==> config.mk <==
export PLATFORM = asap7
export DESIGN_NAME = incr_decr_ctrl_flat
export DESIGN_NICKNAME = d
export VERILOG_FILES = /design/src/rtl/incr_decr_pkg.sv /design/src/rtl/incr_decr_ctrl_if.sv /design/src/rtl/rr_arbiter.sv /design/src/rtl/incr_decr_ctrl.sv /design/src/flat_wrapper.sv
export SDC_FILE = /design/constraint.sdc
export NUM_CORES = 1
export LEC_CHECK = 0
export BUFFER_PORTS_ARGS = -buffer_cell BUFx2_ASAP7_75t_R
export CORE_MARGIN = 2
export CORE_UTILIZATION = 50
export CORNER = TC
export CTS_CLUSTER_SIZE = 40
export DETAILED_ROUTE_END_ITERATION = 8
export PLACE_DENSITY_LB_ADDON = 0.15
export SYNTH_ARGS = -nofsm -noshare
export SYNTH_HDL_FRONTEND = slang
export SYNTH_HIERARCHICAL = 1
export SYNTH_MINIMUM_KEEP_SIZE = 0
export SYNTH_SLANG_ARGS = --single-unit
==> constraint.sdc <==
# times in ps, capacitances in fF
create_clock -name clk -period 330 [get_ports clk]
set_clock_uncertainty 15 [all_clocks]
set_input_delay 33 -clock clk [delete_from_list [all_inputs] [get_ports clk]]
set_output_delay 33 -clock clk [all_outputs]
set_load 0.5 [all_outputs]
==> src/rtl/incr_decr_pkg.sv <==
// Shared types and constants for the incr_decr controller slice.
package incr_decr_pkg;

  localparam int unsigned DW_DEFAULT = 8;

  localparam logic OP_ADD = 1'b1;
  localparam logic OP_SUB = 1'b0;

  typedef enum logic [2:0] {
    ST_IDLE        = 3'd0,
    ST_ISSUE       = 3'd1,
    ST_WAIT_COMMIT = 3'd2,
    ST_SCAN        = 3'd3,
    ST_RESP        = 3'd4
  } state_t;

  // Index width for an n-entry vector; never below one bit.
  function automatic int unsigned idx_w(input int unsigned n);
    return (n > 1) ? int'($clog2(n)) : 1;
  endfunction

endpackage

==> src/rtl/incr_decr_ctrl_if.sv <==
// Requester-side request/response bus of the incr_decr controller.
interface incr_decr_ctrl_if
  import incr_decr_pkg::*;
#(
  parameter int unsigned NREQ = 2,
  parameter int unsigned DW   = DW_DEFAULT
);
  logic [NREQ-1:0]    req_val;
  logic [NREQ-1:0]    req_rdy;
  logic [NREQ*DW-1:0] req_data;
  logic [NREQ-1:0]    req_op;
  logic [NREQ-1:0]    resp_val;
  logic [NREQ-1:0]    resp_rdy;
  logic [DW-1:0]      resp_data;
  logic               resp_err;

  modport master (
    output req_val, req_data, req_op, resp_rdy,
    input  req_rdy, resp_val, resp_data, resp_err
  );

  modport slave (
    input  req_val, req_data, req_op, resp_rdy,
    output req_rdy, resp_val, resp_data, resp_err
  );
endinterface

==> src/rtl/rr_arbiter.sv <==
// Round-robin arbiter: first request at/after ptr wins; next_ptr follows the winner.
module rr_arbiter
  import incr_decr_pkg::*;
#(
  parameter int unsigned NREQ = 2,
  parameter int unsigned PW   = idx_w(NREQ)
) (
  input  logic [NREQ-1:0] req,
  input  logic [PW-1:0]   ptr,
  output logic [NREQ-1:0] gnt,
  output logic            any,
  output logic [PW-1:0]   next_ptr
);
  logic [PW-1:0] cand;
  logic [PW-1:0] win;

  always_comb begin
    gnt  = '0;
    any  = 1'b0;
    win  = '0;
    cand = '0;
    for (int unsigned off = 0; off < NREQ; off++) begin
      cand = (32'(ptr) + off >= NREQ) ? PW'(32'(ptr) + off - NREQ) : PW'(32'(ptr) + off);
      if (!any && req[cand]) begin
        any = 1'b1;
        win = cand;
      end
    end
    if (any) gnt[win] = 1'b1;
    next_ptr = (32'(win) + 32'd1 >= NREQ) ? '0 : PW'(32'(win) + 32'd1);
  end

endmodule

==> src/rtl/incr_decr_ctrl.sv <==
// Arbitrates NREQ requesters onto one incr_decr datapath and sequences its op handshake.
// Define SCAN_DUMP_EN to add a non-destructive scan-chain snapshot after each committed op.
module incr_decr_ctrl
  import incr_decr_pkg::*;
#(
  parameter int unsigned NREQ      = 2,
  parameter int unsigned DW        = DW_DEFAULT,
  parameter int unsigned TIMEOUT   = 200,
  parameter int unsigned CHAIN_LEN = 16
) (
  input  logic                 clk,
  input  logic                 reset,
  incr_decr_ctrl_if.slave      req_if,
  output logic [DW-1:0]        dut_data_in,
  output logic                 dut_a_s,
  output logic                 dut_val_op,
  input  logic [DW-1:0]        dut_data_out,
  input  logic                 dut_op_ack,
  input  logic                 dut_op_commit,
  output logic                 dut_sen,
  output logic                 dut_scan_ce,
  output logic                 dut_sin,
  input  logic                 dut_sout,
  output logic [CHAIN_LEN-1:0] snap_data,
  output logic                 snap_val
);
  localparam int unsigned PW = idx_w(NREQ);
  localparam int unsigned TW = $clog2(TIMEOUT + 1);

  state_t          state_q, state_d;
  logic [PW-1:0]   ptr_q, ptr_d;
  logic [NREQ-1:0] gnt_q, gnt_d;
  logic [TW-1:0]   timer_q, timer_d;
  logic [DW-1:0]   data_in_q, data_in_d;
  logic            a_s_q, a_s_d;
  logic            val_op_q, val_op_d;
  logic [NREQ-1:0] resp_val_q, resp_val_d;
  logic [DW-1:0]   resp_data_q, resp_data_d;
  logic            resp_err_q, resp_err_d;

  logic [NREQ-1:0] arb_gnt;
  logic            arb_any;
  logic [PW-1:0]   arb_next_ptr;
  logic [DW-1:0]   sel_data;
  logic            sel_op;
  logic            timed_out;

`ifdef SCAN_DUMP_EN
  localparam int unsigned CW = idx_w(CHAIN_LEN);
  logic                 sen_q, sen_d;
  logic [CW-1:0]        scnt_q, scnt_d;
  logic [CHAIN_LEN-1:0] snap_q, snap_d;
  logic                 snap_val_q, snap_val_d;
`endif

  rr_arbiter #(.NREQ(NREQ), .PW(PW)) u_arb (
    .req      (req_if.req_val),
    .ptr      (ptr_q),
    .gnt      (arb_gnt),
    .any      (arb_any),
    .next_ptr (arb_next_ptr)
  );

  // Operand/op of the requester being granted this cycle.
  always_comb begin
    sel_data = '0;
    sel_op   = 1'b0;
    for (int i = 0; i < int'(NREQ); i++) begin
      if (arb_gnt[i]) begin
        sel_data = req_if.req_data[i*DW +: DW];
        sel_op   = req_if.req_op[i];
      end
    end
  end

  always_comb begin
    state_d     = state_q;
    ptr_d       = ptr_q;
    gnt_d       = gnt_q;
    timer_d     = timer_q;
    data_in_d   = data_in_q;
    a_s_d       = a_s_q;
    val_op_d    = val_op_q;
    resp_val_d  = resp_val_q;
    resp_data_d = resp_data_q;
    resp_err_d  = resp_err_q;
    timed_out   = (timer_q == TW'(TIMEOUT - 1));
`ifdef SCAN_DUMP_EN
    sen_d      = sen_q;
    scnt_d     = scnt_q;
    snap_d     = snap_q;
    snap_val_d = 1'b0;
`endif

    case (state_q)
      ST_IDLE: begin
        if (arb_any) begin
          state_d   = ST_ISSUE;
          ptr_d     = arb_next_ptr;
          gnt_d     = arb_gnt;
          data_in_d = sel_data;
          a_s_d     = sel_op;
          val_op_d  = 1'b1;
          timer_d   = '0;
        end
      end

      ST_ISSUE, ST_WAIT_COMMIT: begin
        if (state_q == ST_ISSUE && dut_op_ack) begin
          val_op_d = 1'b0;
          state_d  = ST_WAIT_COMMIT;
          timer_d  = '0;
        end else if (state_q == ST_WAIT_COMMIT && dut_op_commit) begin
          resp_data_d = dut_data_out;
          resp_err_d  = 1'b0;
`ifdef SCAN_DUMP_EN
          state_d = ST_SCAN;
          sen_d   = 1'b1;
          scnt_d  = '0;
`else
          state_d    = ST_RESP;
          resp_val_d = gnt_q;
`endif
        end else if (timed_out) begin
          // Abort: no scan dump, report an error result.
          val_op_d    = 1'b0;
          resp_err_d  = 1'b1;
          resp_data_d = '0;
          resp_val_d  = gnt_q;
          state_d     = ST_RESP;
        end else begin
          timer_d = timer_q + TW'(1);
        end
      end

`ifdef SCAN_DUMP_EN
      // Circular shift: sout is fed back into sin so the chain contents survive.
      ST_SCAN: begin
        snap_d = {snap_q[CHAIN_LEN-2:0], dut_sout};
        if (scnt_q == CW'(CHAIN_LEN - 1)) begin
          sen_d      = 1'b0;
          snap_val_d = 1'b1;
          resp_val_d = gnt_q;
          state_d    = ST_RESP;
        end else begin
          scnt_d = scnt_q + CW'(1);
        end
      end
`endif

      ST_RESP: begin
        if (|(req_if.resp_rdy & gnt_q)) begin
          resp_val_d = '0;
          resp_err_d = 1'b0;
          state_d    = ST_IDLE;
        end
      end

      default: state_d = ST_IDLE;
    endcase
  end

  always_ff @(posedge clk or posedge reset) begin
    if (reset) begin
      state_q     <= ST_IDLE;
      ptr_q       <= '0;
      gnt_q       <= '0;
      timer_q     <= '0;
      data_in_q   <= '0;
      a_s_q       <= 1'b0;
      val_op_q    <= 1'b0;
      resp_val_q  <= '0;
      resp_data_q <= '0;
      resp_err_q  <= 1'b0;
`ifdef SCAN_DUMP_EN
      sen_q      <= 1'b0;
      scnt_q     <= '0;
      snap_q     <= '0;
      snap_val_q <= 1'b0;
`endif
    end else begin
      state_q     <= state_d;
      ptr_q       <= ptr_d;
      gnt_q       <= gnt_d;
      timer_q     <= timer_d;
      data_in_q   <= data_in_d;
      a_s_q       <= a_s_d;
      val_op_q    <= val_op_d;
      resp_val_q  <= resp_val_d;
      resp_data_q <= resp_data_d;
      resp_err_q  <= resp_err_d;
`ifdef SCAN_DUMP_EN
      sen_q      <= sen_d;
      scnt_q     <= scnt_d;
      snap_q     <= snap_d;
      snap_val_q <= snap_val_d;
`endif
    end
  end

  assign req_if.req_rdy   = (state_q == ST_IDLE) ? arb_gnt : '0;
  assign req_if.resp_val  = resp_val_q;
  assign req_if.resp_data = resp_data_q;
  assign req_if.resp_err  = resp_err_q;
  assign dut_data_in      = data_in_q;
  assign dut_a_s          = a_s_q;
  assign dut_val_op       = val_op_q;

`ifdef SCAN_DUMP_EN
  assign dut_sen     = sen_q;
  assign dut_scan_ce = sen_q;
  assign dut_sin     = sen_q & dut_sout;
  assign snap_data   = snap_q;
  assign snap_val    = snap_val_q;
`else
  logic unused_sout;
  assign unused_sout = dut_sout;
  assign dut_sen     = 1'b0;
  assign dut_scan_ce = 1'b0;
  assign dut_sin     = 1'b0;
  assign snap_data   = '0;
  assign snap_val    = 1'b0;
`endif

endmodule
==> src/flat_wrapper.sv <==
// flat-port wrapper written by rule: the top's interface ports become plain ports
module incr_decr_ctrl_flat import incr_decr_pkg::*;
#(
  parameter int unsigned NREQ      = 2,
  parameter int unsigned DW        = DW_DEFAULT,
  parameter int unsigned TIMEOUT   = 200,
  parameter int unsigned CHAIN_LEN = 16
)
  (clk, reset, dut_data_in, dut_a_s, dut_val_op, dut_data_out, dut_op_ack, dut_op_commit, dut_sen, dut_scan_ce, dut_sin, dut_sout, snap_data, snap_val, req_if_req_val, req_if_req_data, req_if_req_op, req_if_resp_rdy, req_if_req_rdy, req_if_resp_val, req_if_resp_data, req_if_resp_err);
  incr_decr_ctrl_if #(.NREQ(NREQ), .DW(DW)) req_if_i ();
  input  logic clk;
  input  logic reset;
  output logic [DW-1:0] dut_data_in;
  output logic dut_a_s;
  output logic dut_val_op;
  input  logic [DW-1:0] dut_data_out;
  input  logic dut_op_ack;
  input  logic dut_op_commit;
  output logic dut_sen;
  output logic dut_scan_ce;
  output logic dut_sin;
  input  logic dut_sout;
  output logic [CHAIN_LEN-1:0] snap_data;
  output logic snap_val;
  input wire logic [$bits(req_if_i.req_val)-1:0] req_if_req_val;
  input wire logic [$bits(req_if_i.req_data)-1:0] req_if_req_data;
  input wire logic [$bits(req_if_i.req_op)-1:0] req_if_req_op;
  input wire logic [$bits(req_if_i.resp_rdy)-1:0] req_if_resp_rdy;
  output wire logic [$bits(req_if_i.req_rdy)-1:0] req_if_req_rdy;
  output wire logic [$bits(req_if_i.resp_val)-1:0] req_if_resp_val;
  output wire logic [$bits(req_if_i.resp_data)-1:0] req_if_resp_data;
  output wire logic [$bits(req_if_i.resp_err)-1:0] req_if_resp_err;
  assign req_if_i.req_val = req_if_req_val;
  assign req_if_i.req_data = req_if_req_data;
  assign req_if_i.req_op = req_if_req_op;
  assign req_if_i.resp_rdy = req_if_resp_rdy;
  assign req_if_req_rdy = req_if_i.req_rdy;
  assign req_if_resp_val = req_if_i.resp_val;
  assign req_if_resp_data = req_if_i.resp_data;
  assign req_if_resp_err = req_if_i.resp_err;
  incr_decr_ctrl #(.NREQ(NREQ), .DW(DW), .TIMEOUT(TIMEOUT), .CHAIN_LEN(CHAIN_LEN)) u_core (.clk(clk), .reset(reset), .req_if(req_if_i), .dut_data_in(dut_data_in), .dut_a_s(dut_a_s), .dut_val_op(dut_val_op), .dut_data_out(dut_data_out), .dut_op_ack(dut_op_ack), .dut_op_commit(dut_op_commit), .dut_sen(dut_sen), .dut_scan_ce(dut_scan_ce), .dut_sin(dut_sin), .dut_sout(dut_sout), .snap_data(snap_data), .snap_val(snap_val));
endmodule
======== Word level (Yosys, flattened, before mapping) ========
Index checks and enable logic that the tools add are counted.
word-level totals
  word-level logic and storage cells ...... 100
  output and inout port bits .............. 43
  register bits after elaboration ......... 35
operators by class
  order comparisons ....................... 7
  $add $sub $neg .......................... 5
  multiplexer cells ....................... 47
  bitwise gates (word level) .............. 2
  reduce and logical (&&, ||, !) cells .... 17
  equality and inequality tests ........... 12
operator list
  operator                                                                      count
  8-bit two-way mux                                                             8
  32-bit by 2-bit >= comparator with 1-bit output, second input constant        1
  1-bit two-way mux                                                             22
  8-bit one-hot mux with 2 select lines                                         1
  3-bit two-way mux                                                             5
  2-bit two-way mux                                                             6
  4-bit AND reduction                                                           3
  3-bit one-hot mux with 3 select lines                                         1
  8-bit by 1-bit adder with 8-bit output, second input constant                 1
  8-bit equality test, second input constant                                    1
  1-bit by 2-bit less-than comparator with 1-bit output, second input constant  3
  3-bit by 1-bit != test with 1-bit output, second input constant               2
  3-bit AND reduction                                                           2
  2-bit nonzero test                                                            3
  1-bit by 1-bit adder with 2-bit output, second input constant                 2
  1-bit logical AND                                                             4
  2-bit by 1-bit != test with 1-bit output, second input constant               2
  4-bit by 1-bit != test with 1-bit output, second input constant               1
  1-bit one-hot mux with 2 select lines                                         2
  2-bit one-hot mux with 2 select lines                                         1
  2-bit OR reduction                                                            2
  3-bit by 1-bit equality test with 1-bit output, second input constant         1
  3-bit by 2-bit equality test with 1-bit output, second input constant         1
  3-bit equality test, second input constant                                    1
  13 further kinds                                                              14

======== Longest topological paths before layout ========
Gate-level depths: netlist (run 1).
  depth after elaboration ................. 15
  gate-level depth with buffers ........... 7

======== Modules after synthesis ========
The synthesis (run 1) kept the hierarchy.
by module, submodules not included
  module          instances  area an instance (µm²)  cells an instance  seq. area each (µm²)
  incr_decr_ctrl  1          28.898                  210                13.268
  rr_arbiter      1          0.525                   5                  0.000

======== Worst setup path before layout (run 1) ========
OpenSTA, ideal clock, no wires.
  kind .................................... register to register
  start point ............................. register u_core.timer_q[0]
  end point ............................... register u_core.timer_q[7]
  data arrival time ....................... 235.8 ps
  path buffers ............................ 0
  path slack .............................. 60.5 ps
  clock period less this slack ............ 269.5 ps
  cell stages (with the launch flop) ...... 6
  cells stage by stage .................... DFFASRHQNx1 > OR3x1 > OR3x1 > NOR2x1 > AND5x1 > AO21x2
between the ends
  cells in the longest elaborated chain, start to end .. 5
RTL lines
  what                                    RTL line               RTL
  start: declaration                      incr_decr_ctrl.sv:33   logic [TW-1:0] timer_q, timer_d;
  start signal: assignment                incr_decr_ctrl.sv:185  timer_q <= timer_d;
  8-bit by 1-bit adder with 8-bit output  incr_decr_ctrl.sv:132  timer_d = timer_q + TW'(1);
  8-bit two-way mux                       incr_decr_ctrl.sv:124  end else if (timed_out) begin
  8-bit two-way mux                       incr_decr_ctrl.sv:113  end else if (state_q == ST_WAIT_COMMIT && dut_op_commit) begin
  8-bit two-way mux                       incr_decr_ctrl.sv:109  if (state_q == ST_ISSUE && dut_op_ack) begin
  8-bit one-hot mux with 2 select lines   incr_decr_ctrl.sv:95   case (state_q)
Several ways; a longest one is shown, not always the timed one. The select of a mux whose other input is x is not followed.
A chain may end at the register's enable or synchronous reset.

======== Worst setup path after layout (run 1) ========
  start point ............................. register u_core.state_q[2]
  end point ............................... register u_core.data_in_q[0] (netlist: u_core/dut_data_in[0])
between the ends
  cells in the longest elaborated chain, start to end .. 2
RTL lines
  what                                  RTL line               RTL
  start: declaration                    incr_decr_ctrl.sv:30   state_t state_q, state_d;
  start signal: assignment              incr_decr_ctrl.sv:182  state_q <= state_d;
  3-bit zero test                       incr_decr_ctrl.sv:95
  2-bit AND reduction (no source line)  --
  end signal: assignment                incr_decr_ctrl.sv:186  data_in_q <= data_in_d;
  end: declaration                      incr_decr_ctrl.sv:34   logic [DW-1:0] data_in_q, data_in_d;
Every way passes these cells.

==> results of run 1 <==
power groups by stage:
stage,clock network (W),registers (W),logic (W)
2_1_floorplan,0,0.000200,0.000231
3_5_place_dp,0,0.000213,0.000276
3_3_place_gp,0,0.000212,0.000273
4_1_cts,0.0000801,0.000209,0.000286
5_1_grt,0.0000843,0.000212,0.000303
6_report,0.0000790,0.000209,0.000286
worst max-delay path, cell delays in order (launching register included):
cell         delay [ps]
DFFASRHQNx1          99
AND3x1               50
AND3x1               52
AO32x1               37
BUFx2                19
AO21x1               15
cells by family after synthesis:
group | count (synthesis) | share of synthesized area [%]
other | 2 | 0.297
AO/OA/AOI/OAI | 61 | 24.7
AND/OR/NAND/NOR | 50 | 15.9
flip-flops | 35 | 45.1
buffers and inverters | 67 | 14.0
area by class of cell:
type                            instances  area (sq um)
Tap cell                               54          1.57
Inverter                               39          1.84
Fill cell                             312          16.7
Tie cell                               55          2.41
Clock buffer                            8         0.787
Sequential cell                        35          13.3
Multi-Input combinational cell        111          11.9
Timing Repair Buffer                   96          7.04
per-stage QoR:
step                      cell area [sq um]  cells  setup WS (ps)  utilization, %
after global placement                 35.4    353           39.5            63.7
after CTS                              38.3    391           30.0            69.1
after global routing                   38.9    398           14.5            70.0
after floorplan                        31.7    268           60.5               -
after detailed placement               35.4    353           40.2            63.7
final                                  38.9    398           26.5            70.0
placed cells by master, fill, tap and decap left out, drive strengths merged, types with 7 or more instances in the layout:
cell type  instances
AND2               9
AND3               7
AO21              14
AO22              12
AO32              13
BUF              104
DFFASRHQN         35
INV               39
NOR2               7
OAI21              7
OR3                7
TIEHI             35
TIELO             20
registers in the layout, summed over array words and instances (netlist names):
register and cells:
u_core/dut_data_in 8, u_core/req_if.resp_data 8, u_core/timer_q 8, u_core/state_q 3
u_core/gnt_q 2, u_core/req_if.resp_val 2, u_core/dut_a_s 1, u_core/dut_val_op 1
u_core/ptr_q 1, u_core/req_if.resp_err 1
synthesized netlist by cell type, types with 2 or more instances:
| cell type | number | share of area, % |
|---|---|---|
| AND3x1 | 7 | 2.1 |
| AO32x1 | 13 | 5.2 |
| AO22x2 | 10 | 5.0 |
| OA211x2 | 3 | 1.2 |
| AND2x2 | 9 | 2.7 |
| NAND2x1 | 4 | 1.2 |
| OR4x1 | 5 | 1.7 |
| OA21x2 | 5 | 1.7 |
| AND4x1 | 2 | 0.69 |
| OR2x2 | 3 | 0.89 |
| BUFx3 | 2 | 0.59 |
| INVx1 | 36 | 5.4 |
| AOI21x1 | 2 | 0.79 |
| AO21x1 | 12 | 3.6 |
| NOR2x1 | 7 | 2.1 |
| AO22x1 | 2 | 0.89 |
| AND5x1 | 2 | 0.79 |
| BUFx6f | 3 | 1.5 |
| AO21x2 | 2 | 0.69 |
| OAI21x1 | 7 | 2.8 |
| OR3x1 | 7 | 2.1 |
| DFFASRHQNx1 | 35 | 45 |
| BUFx2 | 23 | 5.7 |
worst max-delay path by stage:
stage | endpoint | startpoint | slack, ps
after floorplan | u_core/timer_q[7]$_DFFE_PP0P_ | u_core/timer_q[0]$_DFFE_PP0P_ | 61
after global placement | u_core/state_q[1]$_DFFE_PP0P_ | u_core/state_q[0]$_DFFE_PP0P_ | 40
after detailed placement | u_core/state_q[1]$_DFFE_PP0P_ | u_core/state_q[1]$_DFFE_PP0P_ | 40
after CTS | u_core/dut_data_in[7]$_DFFE_PP0P_ | u_core/state_q[2]$_DFFE_PP0P_ | 30
after global routing | u_core/dut_data_in[7]$_DFFE_PP0P_ | u_core/state_q[2]$_DFFE_PP0P_ | 14
final | u_core/dut_data_in[0]$_DFFE_PP0P_ | u_core/state_q[2]$_DFFE_PP0P_ | 27
routing by layer:
metal | vias to the layer above | global-route usage [%] | wire length [microns]
M7 | - | 0 | 0
M6 | 0 | 0 | 0
M5 | 0 | 3.59 | 67
M4 | 61 | 2.44 | 65
M3 | 160 | 12.2 | 350
M2 | 1252 | 12.2 | 228
M1 | 925 | - | -
==> results.md, run 1 <==
* Initial core utilization at between 50 and 60%
* ANT nets after route at 0
* Worst min-delay path startpoint: req_if_resp_rdy[0]
* Dpl hpwl at 525 microns
* N_diodes at 0
* Reg2reg setup slack at 27 ps
* Final setup TNS at 0 ps
* First-pass GRT wire length at around 1100 microns
* Placer Congestion at 0.542
* Post-Route WL at 711 microns
* Vias at 2398
* MaxCap Viol Count at 0
* Worst Path Arrival at 324 ps
* R2R depth at 5
* Worst-path fanout max at 11
* Power, Total at roughly 0.00057 W
* GRT Total Usage at 6.20%
* RSZ-0062 raised after global routing: false
* Drt via density at roughly 6.0
* CTS tree: done
* Pre-Repair DR Iteration Count at 3
* Total core area at 55.5 sq um
* Hold Crit Class: input port to flop
* Die Span Y at 11.7 microns
* Max VDD drop at 3.46 mV
* Req. time, crit path at 350 ps
* Pwr dens at 14800 nW/um^2
* Clock buffer depth at 2
* Tcrit/Tclk final at 92.0%
* Post-CTS Setup Inserts at 0
* Pin count of the biggest net entering global routing at 36
* Highest clock rate at 3300 MHz
* Ys async rst share at 100%
* Post-Syn Area at 29.4 sq um
* Crit. End Element: flop
* Synth Instances at about 220
* Crit Path Category: flop to flop
* IO Pins at 78
* Layout area overhead at 32.1%
* Fin. Hold Viols at 0
* Clock sink total at 35
* Share of layout cells above drive strength 1 at a little over two fifths
* Input/output buffers at 56
* Worst skew pair latency at 52 ps
* TritonCTS Buffers at 5
* Comb pwr share at 49.8%
* FF+latch count, synth at 35
* Ys Warns at 34
* WHS at approximately 6.3 ps
* Netlist cell types at 37
* Sw Ratio at 36.9%
* Worst slew margin at 64.7%
* Root Driver: BUFx2
* Clk pwr share at 13.8%
* Die area at 136 sq um
* P_leak at between 20 and 30 nW
* Cell-internal power at about 0.00036 W
* CTS resizes at 0
* FP Rows at 27
* Hold Path Cell Cnt at 3
* Period minus WS final at 303 ps
* Sw Pwr at 0.000212 W
* Worst setup SP type: flop
* Sequential power share at between 30% and 40%
* Worst Max-Slew Pin Slew at approximately 110 ps
* Most used DFF post-synth: DFFASRHQNx1
* Layout Nets at 378
* Drc violations at 0
* Reg-to-reg startpoint: u_core/state_q[2]$_DFFE_PP0P_
* Number of global-route vias before repair at 2272
* Synth Area per Inst at 0.137 sq um
* Seq/Total Area, Yosys at 45.1%
* Total gr overflow at 0
* Initial drt markers at 70
* Status: finished clean
* Reg2reg end: u_core/dut_data_in[0]$_DFFE_PP0P_
* Hold Path End: u_core/state_q[2]$_DFFE_PP0P_
* Setup violations, final at 0
* Drt wl/cell at 1.79 microns
* Post-cts hold buffer count at 30
* H-tree depth at 2
* Max-slew violations at 0
* Clock slew at the register clock pins of the worst setup and hold paths at 33 ps
* Width of the chip at 11.7 microns
Power figures use the tool's default switching activity.
==> run 2: changes to the inputs <==
SYNTH_HIERARCHICAL = unset   (was 1)
SYNTH_MINIMUM_KEEP_SIZE = unset   (was 0)
==> run 2 against run 1 <==
  * Critical endpoint is now req_if_req_rdy[0]
  * Critical path depth shrank 1
  * Worst setup slack lost 15 ps
  * Hold slack gained 0.21 ps
  * Critical path type is now flop to output port
  * Clock-buffer cell count is the same
  * First-iteration DRC count grew 17%
  * Cell count shrank 2.0%
==> results.md, run 2 <==
* Status: finished clean (unchanged)
* MaxCap Viol Count at 0 (unchanged)
* Sequential power share at 32.1% (was 36.4%)
* Fin. Hold Viols at 0 (unchanged)
* Worst skew pair latency at 51 ps (was 52 ps)
* Netlist cell types at 33 (was 37)
* Width of the chip at 11.6 microns (was 11.7 microns)
* Pin count of the biggest net entering global routing at 36 (unchanged)
* Most common cell after layout, fill and taps aside: BUFx2 (unchanged)
* Input/output buffers at 56 (unchanged)
* Die area at 134 sq um (was 136 sq um)
* ANT nets after route at 0 (unchanged)
* Seq/Total Area, Yosys at 46.4% (was 45.1%)
* Root Driver: BUFx2 (unchanged)
* Largest area contributor in the netlist: DFFASRHQNx1 (unchanged)
* Ys Warns at 1 (was 34)
* Crit. End Element: output port (was flop)
* Worst slew margin at 66.5% (was 64.7%)
* Drt wl/cell at 1.69 microns (was 1.79 microns)
* RSZ-0062 raised after global routing: false (unchanged)
* CTS tree: done (unchanged)
* Post-route core utilization at 70.2% (was 70.0%)
* IO Pins at 78 (unchanged)
* FP Rows at 27 (unchanged)
* Clock sink total at 35 (unchanged)
* Ys async rst share at 100% (unchanged)
* TritonCTS Buffers at 5 (unchanged)
* P_leak at 25.3 nW (was 25.8 nW)
* FF+latch count, synth at 35 (unchanged)
* Dpl hpwl at 511 microns (was 525 microns)
* Clock slew at the register clock pins of the worst setup and hold paths at 32 ps (was 33 ps)
* Vias at 2315 (was 2398)
* GRT Total Usage at 6.01% (was 6.20%)
* Worst-path fanout max at 12 (was 11)
* Highest clock rate at 3140 MHz (was 3300 MHz)
* Post-Syn Area at 28.6 sq um (was 29.4 sq um)
* CTS resizes at 0 (unchanged)
* Worst setup SP type: flop (unchanged)
* WHS at 6.50 ps (was 6.29 ps)
* Tcrit/Tclk final at 96.6% (was 92.0%)
* Clk pwr share at 11.4% (was 13.8%)
* Layout Nets at 370 (was 378)
* Max VDD drop at 4.15 mV (was 3.46 mV)
* Most common cell in the netlist: INVx1 (unchanged)
* Setup violations, final at 0 (unchanged)
* Leading cell types in the layout, fill and taps excluded: 101 x BUFx2, 36 x INVx1, 35 x DFFASRHQNx1, 35 x TIEHIx1, 20 x TIELOx1 (was 99 x BUFx2, 36 x INVx1, 35 x DFFASRHQNx1, 35 x TIEHIx1, 20 x TIELOx1)
* Placer Congestion at 0.539 (was 0.542)
* Synth Area per Inst at 0.142 sq um (was 0.137 sq um)
* Share of layout cells above drive strength 1 at 45.2% (was 41.9%)
* Drt via density at 5.94 (was 6.03)
* Sw Pwr at 0.000234 W (was 0.000212 W)
* Commonest cells post-synth: 36 x INVx1, 35 x DFFASRHQNx1, 22 x BUFx2 (was 36 x INVx1, 35 x DFFASRHQNx1, 23 x BUFx2)
* Total core area at 54.7 sq um (was 55.5 sq um)
* Die Span Y at 11.6 microns (was 11.7 microns)
* Crit Path Category: flop to output port (was flop to flop)
* Cell-internal power at 0.000414 W (was 0.000362 W)
* Worst Path Arrival at 271 ps (was 324 ps)
* Initial drt markers at 82 (was 70)
* Sw Ratio at 36.2% (was 36.9%)
* H-tree depth at 2 (unchanged)
* Fillers at 305 (was 312)
* Most used DFF post-synth: DFFASRHQNx1 (unchanged)
* Max-slew violations at 0 (unchanged)
* Final setup TNS at 0 ps (unchanged)
* Post-Route WL at 660 microns (was 711 microns)
* Total gr overflow at 0 (unchanged)
* Initial core utilization at 52.3% (was 53.0%)
* Layout area overhead at 34.1% (was 32.1%)
* Clock buffer depth at 2 (unchanged)
* Synth top area cells: DFFASRHQNx1 46%, BUFx2 5.6%, AO222x2 5.5% (was DFFASRHQNx1 45%, BUFx2 5.7%, INVx1 5.4%)
* Number of global-route vias before repair at 2185 (was 2272)
* Comb pwr share at 56.4% (was 49.8%)
* Synth top area share at 46.4% (was 45.1%)
* Synth Instances at 202 (was 215)
* Req. time, crit path at 282 ps (was 350 ps)
* Worst Max-Slew Pin Slew at 107 ps (was 113 ps)
* Pre-Repair DR Iteration Count at 4 (was 3)
* First-pass GRT wire length at 1060 microns (was 1090 microns)
* Pwr dens at 16900 nW/um^2 (was 14800 nW/um^2)
* N_diodes at 0 (unchanged)
* Hold Crit Class: input port to flop (unchanged)
* Period minus WS final at 319 ps (was 303 ps)
* Drc violations at 0 (unchanged)
[run 2: cell count changes after synthesis, moves of 4 or more]
cell / change
AND4x1: +4
AO222x2: +9
AO32x1: -12
OAI21x1: -4
OR3x1: -4
[run 2: logic make-up (layout without fill, tap and decap cells)]
family                 count (synthesis)  after routing  synth area share [%]
XOR/XNOR                               1              1                 0.560
AO/OA/AOI/OAI                         54             54                  24.5
AND/OR/NAND/NOR                       44             44                  14.2
flip-flops                            35             35                  46.4
buffers and inverters                 66            147                  14.1
other                                  2             55                 0.306
[run 2: power groups by stage]
| stage | Sequential [W] | Clock (W) | Combinational (W) |
|---|---|---|---|
| 2_1_floorplan | 0.000206 | 0 | 0.000272 |
| 3_3_place_gp | 0.000218 | 0 | 0.000321 |
| 3_5_place_dp | 0.000218 | 0 | 0.000324 |
| 4_1_cts | 0.000208 | 0.0000758 | 0.000368 |
| 5_1_grt | 0.000211 | 0.0000799 | 0.000387 |
| 6_report | 0.000208 | 0.0000742 | 0.000366 |
[run 2: area by class of cell]
type	instances	area (sq um)	area share (%)
clock buffer	8	0.714	1.86
inverter	39	1.82	4.75
multi-input combinational	99	11.2	29.2
sequential	35	13.3	34.6
tap	54	1.57	4.10
tie	55	2.41	6.27
timing repair buffer	100	7.38	19.2
[run 2: path summary, 6_finish.rpt]
check | cells past startpoint | to | slack [ps] | from
setup / recovery | 4 | req_if_req_rdy[0] | 11 | u_core.state_q[2]$_DFFE_PP0P_
hold / removal | 3 | u_core.dut_data_in[2]$_DFFE_PP0P_ | 7 | req_if_req_data[10]
min in group asynchronous | 4 | u_core.timer_q[1]$_DFFE_PP0P_ | 15 | reset
max in group asynchronous | 4 | u_core.timer_q[0]$_DFFE_PP0P_ | 253 | reset
hold reg to reg | 1 | u_core.req_if.resp_val[1]$_DFFE_PP0P_ | 40 | u_core.req_if.resp_val[1]$_DFFE_PP0P_
setup reg to reg | 5 | u_core.timer_q[2]$_DFFE_PP0P_ | 37 | u_core.state_q[0]$_DFFE_PP0P_
[run 2: through the flow]
stage	cells	cell area, sq um	power [W]	setup WS [ps]
after floorplan	255	30.9	0.000478	65.7
after global placement	342	34.7	0.000539	38.8
after detailed placement	342	34.7	0.000542	37.8
after CTS	389	38.3	0.000653	9.06
after global routing	390	38.4	0.000678	1.17
final	390	38.4	0.000648	11.3
[run 2: critical path, stage by stage, from the launching register on]
cell	delay (ps)
DFFASRHQNx1	72
INVx3	21
OR4x1	46
NOR2x1	45
BUFx2	34
[run 2: what timing repair did]
| item | in CTS | in global routing |
|---|---|---|
| setup buffers | 2 | 0 |
| endpoints found under the hold margin | 20 | 1 |
| hold buffers | 37 | 1 |
| setup endpoints to repair | 1 | 0 |
[run 2: metal layers]
layer / wire, microns / track usage [%]
M7: 0 / 0
M3: 293 / 11.0
M5: 44 / 2.67
M6: 0 / 0
M2: 242 / 12.7
M4: 79 / 3.28
==> run 3: changes to the inputs <==
GPL_TIMING_DRIVEN = 0   (was unset)
SETUP_SLACK_MARGIN = 40.0   (was unset)
==> run 3 against run 2 <==
  * Highest routed layer unchanged
  * Largest cell class unchanged
  * Clock power increased by 2%
  * Hold slack got worse by 3.3 ps
  * Die area stayed put
  * Worst setup slack gained 26 ps
  * Sequential cell count stayed put
  * Critical path depth increased by 2
  * First-iteration DRC count is 52% lower
  * Core utilization rose by 7.9 points
  * Critical endpoint unchanged
  * Cell count rose by 12%
  * Global-route usage rose by 0.15 points
==> results.md, run 3 (synthesis gave the netlist of run 2 again) <==
* Max VDD drop at 4.60 mV (was 4.15 mV)
* Comb pwr share at 60.8% (was 56.4%)
* Hold Crit Class: input port to flop (unchanged)
* Cell-internal power at 0.000459 W (was 0.000414 W)
* ANT nets after route at 0 (unchanged)
* IO Pins at 78 (unchanged)
* Power, Total at 0.000719 W (was 0.000648 W)
* N_diodes at 0 (unchanged)
* Placed Cells at 365 (was 342)
* Worst Path Arrival at 245 ps (was 271 ps)
* Sw Pwr at 0.000259 W (was 0.000234 W)
* MaxCap Viol Count at 0 (unchanged)
* Input/output buffers at 56 (unchanged)
* P_leak at 32.5 nW (was 25.3 nW)
* Initial drt markers at 39 (was 82)
* RSZ-0062 raised after global routing: true (was false)
* Die area at 134 sq um (unchanged)
* GRT M4 Usage at 3.72% (was 3.28%)
* Clk pwr share at 10.5% (was 11.4%)
* Fin. Hold Viols at 0 (unchanged)
* Total gr overflow at 0 (unchanged)
* Total core area at 54.7 sq um (unchanged)
* Initial core utilization at 52.3% (unchanged)
* Worst slew margin at 76.1% (was 66.5%)
* Max-slew violations at 0 (unchanged)
* Worst-path fanout max at 3 (was 12)
* Clock sink total at 35 (unchanged)
* Highest clock rate at 3420 MHz (was 3140 MHz)
* Number of global-route vias before repair at 2249 (was 2185)
* Final setup TNS at 0 ps (unchanged)
* Clock buffer depth at 2 (unchanged)
* TritonCTS Buffers at 5 (unchanged)
* Drc violations at 0 (unchanged)
* Period minus WS final at 293 ps (was 319 ps)
* Die Span Y at 11.6 microns (unchanged)
* Setup violations, final at 0 (unchanged)
* Worst skew pair latency at 54 ps (was 51 ps)
* Sw Ratio at 36.0% (was 36.2%)
* Vias at 2570 (was 2315)
* Status: finished clean (unchanged)
* Worst Max-Slew Pin Slew at 76.4 ps (was 107 ps)
* Layout Nets at 415 (was 370)
* Root Driver: BUFx2 (unchanged)
* CTS tree: done (unchanged)
* Pin count of the biggest net entering global routing at 36 (unchanged)
* Crit. End Element: output port (unchanged)
* Post-Route WL at 739 microns (was 660 microns)
* First-pass GRT wire length at 1080 microns (was 1060 microns)
* Share of layout cells above drive strength 1 at 51.7% (was 45.2%)
* Sequential power share at 28.7% (was 32.1%)
* GR M3 Demand/Resource at 11.4% (was 11.0%)
* Dpl hpwl at 519 microns (was 511 microns)
* Req. time, crit path at 282 ps (about the same)
* Crit Path Category: flop to output port (unchanged)
* Clock slew at the register clock pins of the worst setup and hold paths at 37 ps (was 32 ps)
* Width of the chip at 11.6 microns (unchanged)
* Drt via density at 5.91 (was 5.94)
* Layout area overhead at 49.2% (was 34.1%)
* Reg2reg setup slack at 40 ps (was 37 ps)
* Leading cell types in the layout, fill and taps excluded: 128 x BUFx2, 36 x INVx1, 35 x DFFASRHQNx1, 35 x TIEHIx1, 20 x TIELOx1 (was 101 x BUFx2, 36 x INVx1, 35 x DFFASRHQNx1, 35 x TIEHIx1, 20 x TIELOx1)
* Most common cell after layout, fill and taps aside: BUFx2 (unchanged)
* Global-route track usage on M2 at 12.2% (was 12.7%)
* Drt wl/cell at 1.70 microns (was 1.69 microns)
* R2R depth at 6 (was 5)
* FP Rows at 27 (unchanged)
* H-tree depth at 2 (unchanged)
* Pwr dens at 16800 nW/um^2 (was 16900 nW/um^2)
* Grt peak-use layer: M2 (unchanged)
* Post-Layout Cell Count at 435 (was 390)
* Hold Path Cell Cnt at 3 (unchanged)
* Worst setup SP type: flop (unchanged)
* Tcrit/Tclk final at 88.7% (was 96.6%)
* Placer Congestion at 0.536 (was 0.539)
* Pre-Repair DR Iteration Count at 4 (unchanged)
* GRT Total Usage at 6.15% (was 6.01%)
run 3: changes by cell type in the layout (fill, tap and decap cells not counted), sizes merged:
cell	change
AOI21	+1
INV	+1
BUF	+43
run 3: final cells by class:
cell class | instances | area [sq um]
Buffer | 27 | 2.35
Clock buffer | 7 | 0.642
Clock inverter | 1 | 0.0875
Fill cell | 252 | 12.0
Inverter | 39 | 1.90
Multi-Input combinational cell | 100 | 11.4
Sequential cell | 35 | 13.3
Tap cell | 54 | 1.57
Tie cell | 55 | 2.41
Timing Repair Buffer | 117 | 9.08
run 3: worst max-delay path: stages (launching register included):
cell and delay (ps):
DFFASRHQNx1 65, BUFx6f 23, INVx5 7, OR4x1 43, NOR2x1 20, BUFx6f 20
BUFx6f 14
run 3: through the flow:
step / util (%) / cell area [sq um] / hold slack (ps) / worst slack [ps]
global route: 78.0 / 42.7 / 0.810 / 26.7
global placement: 66.9 / 36.6 / 41.6 / 55.0
CTS: 74.5 / 40.8 / 2.30 / 35.3
finish: 78.0 / 42.7 / 3.16 / 37.2
floorplan: - / 30.9 / 26.4 / 65.7
detailed placement: 66.9 / 36.6 / 42.1 / 53.8
run 3: path summary, 6_finish.rpt:
path,start,endpoint
worst min register to register,u_core.req_if.resp_val[1]$_DFFE_PP0P_,u_core.req_if.resp_val[1]$_DFFE_PP0P_
worst min-delay path,req_if_req_data[14],u_core.dut_data_in[6]$_DFFE_PP0P_
worst max register to register,u_core.state_q[1]$_DFFE_PP0P_,u_core.timer_q[2]$_DFFE_PP0P_
worst max-delay path,u_core.state_q[1]$_DFFE_PP0P_,req_if_req_rdy[0]
max in group asynchronous,reset,u_core.req_if.resp_val[1]$_DFFE_PP0P_
min in group asynchronous,reset,u_core.req_if.resp_data[7]$_DFFE_PP0P_
run 3: power groups by stage:
stage	clock network (W)	logic (W)	registers (W)
after floorplan	0	0.000272	0.000206
final	0.0000756	0.000437	0.000206
after detailed placement	0	0.000350	0.000209
after CTS	0.0000757	0.000406	0.000206
after global routing	0.0000805	0.000458	0.000209
after global placement	0	0.000348	0.000208
run 3: layer usage:
metal	routed length (microns)	vias to the layer above
M1	-	982
M2	238	1349
M3	361	192
M4	95	47
M5	44	0
M6	0	0
M7	0	-
run 3: what timing repair did:
item | CTS | global route
setup endpoints to repair | 2 | 18
endpoints found under the hold margin | 19 | 13
gates cloned | 0 | 1
setup buffers | 7 | 6
resized for setup | 5 | 8
pin swaps | 2 | 8
hold buffers | 37 | 9
